## src/rtl/mips_trace_tx.sv

```systemverilog
// Trace transmitter: buffers retired (pc, ir) records and streams them as ASCII over an 8N1 UART.
// Define MIPS_TRACE_CYCLE_EN to append the frozen cycle count after the halt message.
module mips_trace_tx #(
    parameter int BAUD_DIV   = 868,
    parameter int FIFO_DEPTH = 16,
    parameter int NOP_LIMIT  = 6
) (
    input  logic        clk,
    input  logic        rst,
    input  logic        trace_valid,
    input  logic [31:0] trace_pc,
    input  logic [31:0] trace_ir,
    output logic        uart_txd,
    output logic        halt,
    output logic        done,
    output logic        overflow,
    output logic        busy
);

    localparam int AW = $clog2(FIFO_DEPTH);
    localparam int BW = $clog2(BAUD_DIV);
    localparam int NW = $clog2(NOP_LIMIT + 1);

    localparam logic [2:0] ST_IDLE      = 3'd0;
    localparam logic [2:0] ST_LOAD      = 3'd1;
    localparam logic [2:0] ST_SEND      = 3'd2;
    localparam logic [2:0] ST_NEXT      = 3'd3;
    localparam logic [2:0] ST_HALT_MSG  = 3'd4;
    localparam logic [2:0] ST_CYCLE_MSG = 3'd5;
    localparam logic [2:0] ST_DONE      = 3'd6;

    localparam logic [1:0] MSG_REC  = 2'd0;
    localparam logic [1:0] MSG_HALT = 2'd1;
    localparam logic [1:0] MSG_CYC  = 2'd2;

    function automatic logic [7:0] hex_char(input logic [31:0] w, input logic [2:0] k);
        logic [3:0] nib;
        nib = 4'(w >> {3'd7 - k, 2'b00});
        if (nib < 4'd10) hex_char = 8'h30 + {4'h0, nib};
        else             hex_char = 8'h57 + {4'h0, nib};
    endfunction

    function automatic logic [7:0] char_at(input logic [1:0] msg, input logic [4:0] idx,
                                           input logic [63:0] rec, input logic [31:0] cyc);
        char_at = 8'h20;
        case (msg)
            MSG_REC: begin
                if (idx >= 5'd3 && idx <= 5'd10)
                    char_at = hex_char(rec[63:32], idx[2:0] - 3'd3);
                else if (idx >= 5'd15 && idx <= 5'd22)
                    char_at = hex_char(rec[31:0], idx[2:0] + 3'd1);
                else begin
                    case (idx)
                        5'd0:         char_at = 8'h70;
                        5'd1:         char_at = 8'h63;
                        5'd2, 5'd14:  char_at = 8'h3d;
                        5'd12:        char_at = 8'h69;
                        5'd13:        char_at = 8'h72;
                        5'd23:        char_at = 8'h0d;
                        5'd24:        char_at = 8'h0a;
                        default:      char_at = 8'h20;
                    endcase
                end
            end
            MSG_HALT: begin
                case (idx)
                    5'd0:    char_at = 8'h68;
                    5'd1:    char_at = 8'h61;
                    5'd2:    char_at = 8'h6c;
                    5'd3:    char_at = 8'h74;
                    5'd4:    char_at = 8'h21;
                    5'd5:    char_at = 8'h0d;
                    default: char_at = 8'h0a;
                endcase
            end
            MSG_CYC: begin
                if (idx >= 5'd6 && idx <= 5'd13)
                    char_at = hex_char(cyc, idx[2:0] - 3'd6);
                else begin
                    case (idx)
                        5'd0:    char_at = 8'h63;
                        5'd1:    char_at = 8'h79;
                        5'd2:    char_at = 8'h63;
                        5'd3:    char_at = 8'h6c;
                        5'd4:    char_at = 8'h65;
                        5'd5:    char_at = 8'h3d;
                        5'd14:   char_at = 8'h0d;
                        default: char_at = 8'h0a;
                    endcase
                end
            end
            default: char_at = 8'h20;
        endcase
    endfunction

    logic [63:0]    mem_r [FIFO_DEPTH];
    logic [AW-1:0]  wr_ptr_r, rd_ptr_r;
    logic [AW:0]    count_r;
    logic [NW-1:0]  nop_cnt_r, nop_next_s;
    logic           halt_r, done_r, overflow_r;
    logic [2:0]     state_r;
    logic [1:0]     msg_r;
    logic [4:0]     idx_r, last_idx_s;
    logic [63:0]    hold_r;
    logic           tx_busy_r, txd_r, tx_start_s, tx_end_s;
    logic [8:0]     tx_shift_r;
    logic [3:0]     tx_bit_r;
    logic [BW-1:0]  tx_baud_r;
    logic [7:0]     tx_char_s;
    logic [31:0]    cyc_s;
    logic           full_s, empty_s, accept_s, push_s, pop_s, trigger_s;

    assign full_s    = (count_r == (AW+1)'(FIFO_DEPTH));
    assign empty_s   = (count_r == {(AW+1){1'b0}});
    assign accept_s  = trace_valid && !halt_r;
    assign push_s    = accept_s && !full_s;
    assign pop_s     = (state_r == ST_LOAD);
    assign trigger_s = accept_s && ((nop_next_s == NW'(NOP_LIMIT)) || (trace_pc[1:0] != 2'b00));
    assign tx_end_s  = tx_busy_r && (tx_baud_r == BW'(BAUD_DIV - 1)) && (tx_bit_r == 4'd9);

`ifdef MIPS_TRACE_CYCLE_EN
    logic [31:0] cyc_r;
    // Free-running cycle count, frozen once halt is seen.
    always_ff @(posedge clk) begin
        if (rst)          cyc_r <= 32'h0;
        else if (!halt_r) cyc_r <= cyc_r + 32'd1;
    end
    assign cyc_s = cyc_r;
`else
    assign cyc_s = 32'h0;
`endif

    // Next NOP-run length for the record presented this cycle.
    always_comb begin
        nop_next_s = {NW{1'b0}};
        if (trace_ir == 32'h0) begin
            if (nop_cnt_r == NW'(NOP_LIMIT)) nop_next_s = nop_cnt_r;
            else                             nop_next_s = nop_cnt_r + NW'(1'b1);
        end else begin
            nop_next_s = {NW{1'b0}};
        end
    end

    // Record storage; the memory itself needs no reset.
    always_ff @(posedge clk) begin
        if (!rst && push_s) mem_r[wr_ptr_r] <= {trace_pc, trace_ir};
    end

    // FIFO pointers and occupancy.
    always_ff @(posedge clk) begin
        if (rst) begin
            wr_ptr_r <= {AW{1'b0}};
            rd_ptr_r <= {AW{1'b0}};
            count_r  <= {(AW+1){1'b0}};
        end else begin
            if (push_s) wr_ptr_r <= wr_ptr_r + AW'(1'b1);
            if (pop_s)  rd_ptr_r <= rd_ptr_r + AW'(1'b1);
            count_r <= count_r + {{AW{1'b0}}, push_s} - {{AW{1'b0}}, pop_s};
        end
    end

    // Halt detection, NOP run tracking and drop flag.
    always_ff @(posedge clk) begin
        if (rst) begin
            nop_cnt_r  <= {NW{1'b0}};
            halt_r     <= 1'b0;
            overflow_r <= 1'b0;
        end else begin
            if (accept_s)           nop_cnt_r  <= nop_next_s;
            if (trigger_s)          halt_r     <= 1'b1;
            if (accept_s && full_s) overflow_r <= 1'b1;
        end
    end

    always_comb begin
        case (msg_r)
            MSG_REC:  last_idx_s = 5'd24;
            MSG_HALT: last_idx_s = 5'd6;
            MSG_CYC:  last_idx_s = 5'd15;
            default:  last_idx_s = 5'd24;
        endcase
    end

    // Characters are launched on entry to SEND, so index 0 comes from the setup states.
    always_comb begin
        tx_start_s = 1'b0;
        tx_char_s  = 8'h00;
        case (state_r)
            ST_LOAD: begin
                tx_start_s = 1'b1;
                tx_char_s  = char_at(MSG_REC, 5'd0, hold_r, cyc_s);
            end
            ST_HALT_MSG: begin
                tx_start_s = 1'b1;
                tx_char_s  = char_at(MSG_HALT, 5'd0, hold_r, cyc_s);
            end
            ST_CYCLE_MSG: begin
                tx_start_s = 1'b1;
                tx_char_s  = char_at(MSG_CYC, 5'd0, hold_r, cyc_s);
            end
            ST_NEXT: begin
                if (idx_r != last_idx_s) begin
                    tx_start_s = 1'b1;
                    tx_char_s  = char_at(msg_r, idx_r + 5'd1, hold_r, cyc_s);
                end else begin
                    tx_start_s = 1'b0;
                end
            end
            default: tx_start_s = 1'b0;
        endcase
    end

    // Message sequencer.
    always_ff @(posedge clk) begin
        if (rst) begin
            state_r <= ST_IDLE;
            msg_r   <= MSG_REC;
            idx_r   <= 5'd0;
            hold_r  <= 64'h0;
            done_r  <= 1'b0;
        end else begin
            case (state_r)
                ST_IDLE: begin
                    if (!empty_s)    state_r <= ST_LOAD;
                    else if (halt_r) state_r <= ST_HALT_MSG;
                end
                ST_LOAD: begin
                    hold_r  <= mem_r[rd_ptr_r];
                    msg_r   <= MSG_REC;
                    idx_r   <= 5'd0;
                    state_r <= ST_SEND;
                end
                ST_HALT_MSG: begin
                    msg_r   <= MSG_HALT;
                    idx_r   <= 5'd0;
                    state_r <= ST_SEND;
                end
                ST_CYCLE_MSG: begin
                    msg_r   <= MSG_CYC;
                    idx_r   <= 5'd0;
                    state_r <= ST_SEND;
                end
                ST_SEND: begin
                    if (tx_end_s) state_r <= ST_NEXT;
                end
                ST_NEXT: begin
                    if (idx_r != last_idx_s) begin
                        idx_r   <= idx_r + 5'd1;
                        state_r <= ST_SEND;
                    end else if (msg_r == MSG_REC) begin
                        state_r <= ST_IDLE;
`ifdef MIPS_TRACE_CYCLE_EN
                    end else if (msg_r == MSG_HALT) begin
                        state_r <= ST_CYCLE_MSG;
`endif
                    end else begin
                        state_r <= ST_DONE;
                        done_r  <= 1'b1;
                    end
                end
                ST_DONE: state_r <= ST_DONE;
                default: state_r <= ST_IDLE;
            endcase
        end
    end

    // 8N1 serializer: start bit, LSB-first data, stop bit, BAUD_DIV cycles each.
    always_ff @(posedge clk) begin
        if (rst) begin
            txd_r      <= 1'b1;
            tx_busy_r  <= 1'b0;
            tx_shift_r <= 9'h1ff;
            tx_bit_r   <= 4'd0;
            tx_baud_r  <= {BW{1'b0}};
        end else if (tx_start_s) begin
            txd_r      <= 1'b0;
            tx_busy_r  <= 1'b1;
            tx_shift_r <= {1'b1, tx_char_s};
            tx_bit_r   <= 4'd0;
            tx_baud_r  <= {BW{1'b0}};
        end else if (tx_busy_r) begin
            if (tx_baud_r == BW'(BAUD_DIV - 1)) begin
                tx_baud_r <= {BW{1'b0}};
                if (tx_bit_r == 4'd9) begin
                    tx_busy_r <= 1'b0;
                end else begin
                    txd_r      <= tx_shift_r[0];
                    tx_shift_r <= {1'b1, tx_shift_r[8:1]};
                    tx_bit_r   <= tx_bit_r + 4'd1;
                end
            end else begin
                tx_baud_r <= tx_baud_r + BW'(1'b1);
            end
        end
    end

    assign uart_txd = txd_r;
    assign halt     = halt_r;
    assign done     = done_r;
    assign overflow = overflow_r;
    assign busy     = !empty_s || ((state_r != ST_IDLE) && (state_r != ST_DONE));

endmodule

```

## config.mk

```make
export PLATFORM = asap7
export DESIGN_NAME = mips_trace_tx
export DESIGN_NICKNAME = d
export VERILOG_FILES = /design/src/rtl/mips_trace_tx.sv
export SDC_FILE = /design/constraint.sdc
export NUM_CORES = 1
export LEC_CHECK = 0
export ABC_AREA = 1
export BUFFER_PORTS_ARGS = -buffer_cell BUFx2_ASAP7_75t_R
export CAP_MARGIN = 20
export CORE_MARGIN = 2.5
export CORE_UTILIZATION = 60
export CORNER = BC
export DETAILED_ROUTE_END_ITERATION = 6
export PLACE_DENSITY = 0.79
export SYNTH_ARGS = -nofsm -noshare
export SYNTH_HDL_FRONTEND = slang
export SYNTH_SLANG_ARGS = --single-unit
```

## constraint.sdc

```tcl
# times in ps, capacitances in fF
create_clock -name clk -period 350 [get_ports clk]
set_clock_uncertainty 10 [all_clocks]
set_input_delay 70 -clock clk [delete_from_list [all_inputs] [get_ports clk]]
set_output_delay 70 -clock clk [all_outputs]
set_load 1 [all_outputs]
```

==> results.sh <==
export IMPL_dieArea_um2=1670
export IMPL_grt_pass1_wl_um=26300
export IMPL_initial_core_util_pct=60.4
export IMPL_crit_path_max_incr_delay_ps=45
export IMPL_cp_start_kind="flip-flop"
export IMPL_synth_seq_cells=1141
export IMPL_crit_top_cell="AND3x1"
export IMPL_final_cell_mix="DFFHQNx1, OA21x2, AO21x1"
export IMPL_setup_ws_ps=13.7
export IMPL_grt_pass1_vias=46700
export IMPL_rows=132
export IMPL_grt_max_degree=113
export IMPL_crit_family="simple AND/OR/NAND/NOR gates"
export IMPL_insertion_delay_ps=89
export IMPL_synth_comb_area_leader="compound AO/OA/AOI/OAI gates"
export IMPL_wl_per_cell_um=2.81
export IMPL_io_buffers=71
export IMPL_post_place_ws_ps=19.0
export IMPL_drt_first_pass_iters=6
export IMPL_fin_nets=5957
export IMPL_maxCapViolCount=0
export IMPL_synth_fa_ha_area_share_pct=0.0265
export IMPL_tightest_slew_ps=182
export IMPL_post_route_min_period_ps=336
export IMPL_r2r_cells=9
export IMPL_cts_sinks=1141
export IMPL_hp_start="trace_pc[17]"
export IMPL_cp_data_required_time_ps=270
export IMPL_utilization_pct=62.5
export IMPL_post_dp_hpwl_um=10600
export IMPL_gp_congestion=0.580
export IMPL_max_clock_freq_mhz=2970
export IMPL_routed_via_density=8.58
export IMPL_tritoncts="built"
export IMPL_synth_compound_area_share_pct=31.3
export IMPL_worstHoldPathType="in -> reg"
export IMPL_final_common_cell="DFFHQNx1"
export IMPL_max_slew_margin_rel_pct=43.2
export IMPL_setup_viol=0
export IMPL_drtIter0Drc=1327
export IMPL_synthSimpleGateAreaFrac_pct=16.7
export IMPL_r2r_end="hold_r[20]$_SDFFE_PP0P_"
export IMPL_vias=53800
export IMPL_syn_num_nets=6102
export IMPL_synth_xor_area_share_pct=0.208
export IMPL_period_share_pct=96.1
export IMPL_yosysSeqAreaShare_pct=43.1
export IMPL_netlist_area_um2=771
export IMPL_cts_buffers=57
export IMPL_ant_nets=0
export IMPL_worstPathArrival_ps=256
export IMPL_cts_root_buf="BUFx8"
export IMPL_drc_errors=0
export IMPL_synthDistinctLibCells=42
export IMPL_diodes=0
export IMPL_outcome="complete, no violations"
export IMPL_htree_levels=2
export IMPL_routed_wl_um=17600
export IMPL_die_w_um=40.8
export IMPL_grt_overflow_total=0
export IMPL_timing_rr_start="rd_ptr_r[0]$_SDFFE_PP0P_"
export IMPL_io_pins=72
export IMPL_final_max_slew_viol_count=0
export IMPL_cts_clk_slew_worst_paths_ps=24
export IMPL_cts_buffer_depth=3
export IMPL_hold_viol_final=0
export IMPL_grt_use_total_pct=12.2
export IMPL_drive_above_1_share_pct=28.1
export IMPL_rsz0062_at_grt="no"
export IMPL_area_growth_pct=3.40
export IMPL_fin_tns_setup_ps=0
export IMPL_rrSetupSlack_ps=25
export IMPL_async_reset_ff_share_pct=0
export IMPL_cp_end_kind="primary output"
export IMPL_synth_warnings=1
export IMPL_core_um2=1280
export IMPL_crit_type="reg -> out"
export IMPL_p_per_area_nw_per_um2=16900
export IMPL_hold_depth=2
export IMPL_hold_end="mem_r[9][49]$_DFFE_PP_"
export IMPL_slowest_stage="DFFHQNx1"
export IMPL_dieHeight_um=40.8
export IMPL_synth_avg_cell_area_um2=0.128
export IMPL_crit_fanout=3
export IMPL_syn_instance_count=6034
export IMPL_ir_drop_v=0.00833
export IMPL_cellLeakagePower_nw=575
export IMPL_crit_chain="AND3x1 > AND3x1 > AND4x1 > AO21x1 > NAND2x1 > BUFx2"
export IMPL_fillers=6364
export IMPL_crit_buf_inv=1
export IMPL_synthFlopType="DFFHQNx1"
worst reg2reg max path: stages, from the launching register on:
cell and delay (ps):
DFFHQNx3 68, INVx5 26, NOR2x2 23, INVx3 21, BUFx3 30, OA21x2 64
OA21x2 16, AO221x1 22, AND3x1 24, NOR2x1 10
metrics by stage:
step / hold slack [ps] / power [mW] / area [um^2] / std cells
after global routing: 2.23 / 13.7 / 797 / 6267
final: 6.22 / 13.4 / 797 / 6267
after global placement: 32.2 / 9.89 / 768 / 6101
after CTS: 0.369 / 13.4 / 797 / 6265
after floorplan: 29.1 / 9.53 / 771 / 6034
after detailed placement: 32.7 / 9.91 / 768 / 6101
synthesized netlist by cell type (24+ instances only):
library cell	number	area [um^2]
AOI221x1	37	7.55
AND3x1	279	24.4
AND2x2	32	2.80
AOI21x1	94	11.0
BUFx6f	24	3.50
OA21x2	1061	108
BUFx3	39	3.41
AO21x1	870	76.1
OA211x2	49	5.72
DFFHQNx1	1141	333
INVx1	548	24.0
OAI21x1	63	7.35
AO221x1	146	21.3
NAND2x1	741	64.8
NOR2x1	306	26.8
BUFx2	457	33.3
flip-flops by register name, indices dropped and copies added, names as in the netlist, 2 cells and up:
register    count
count_r         5
hold_r         64
idx_r           5
mem_r        1024
msg_r           2
nop_cnt_r       3
rd_ptr_r        4
state_r         3
tx_baud_r      10
tx_bit_r        4
tx_shift_r      8
wr_ptr_r        4
metal layers:
metal	share of wire [%]	GRT usage, %	wire length [um]
M7	0	0	0
M6	0.034	0	6
M5	1.5	1.24	257
M4	14	2.71	2480
M3	49	25.1	8560
M2	36	29.9	6300
how the worst max path moves through the flow:
stage	from	to	slack, ps	cells past startpoint
finish	count_r[3]$_SDFF_PP0_	busy	14	6
global route	count_r[3]$_SDFF_PP0_	busy	0.4	6
CTS	count_r[2]$_SDFF_PP0_	busy	2	6
detailed placement	trace_valid	mem_r[13][35]$_DFFE_PP_	19	10
global placement	trace_valid	mem_r[13][43]$_DFFE_PP_	21	10
floorplan	trace_valid	count_r[4]$_SDFF_PP0_	65	12
repair_timing:
| action | 4_1_cts | 5_1_grt |
|---|---|---|
| gates resized for setup | 1 | 0 |
| hold buffers | 57 | 0 |
| endpoints found under the hold margin | 374 | 0 |
| setup endpoints to repair | 1 | 1 |
| setup buffers | 1 | 2 |
power breakdown:
group	total (mW)	switching [mW]	internal, mW	leakage [nW]
combinational	3.43	1.68	1.76	386
clock	3.64	1.76	1.88	23.7
sequential	6.37	0.382	5.98	165
area by class of cell:
type	count	area, um^2	share of cell area, %
Clock inverter	14	1.27	0.159
Timing Repair Buffer	325	32.5	4.08
Multi-Input combinational cell	3805	373	46.8
Tap cell	331	9.65	1.21
Inverter	559	24.9	3.12
Clock buffer	92	23.3	2.92
Sequential cell	1141	333	41.7
kinds of logic after synthesis:
| family | Yosys count |
|---|---|
| buf+inv | 1088 |
| flops | 1141 |
| fa+ha+maj | 1 |
| xor+xnor | 10 |
| compound gates | 2348 |
| simple gates | 1446 |
Note: power is estimated with default switching activity, not from simulation.
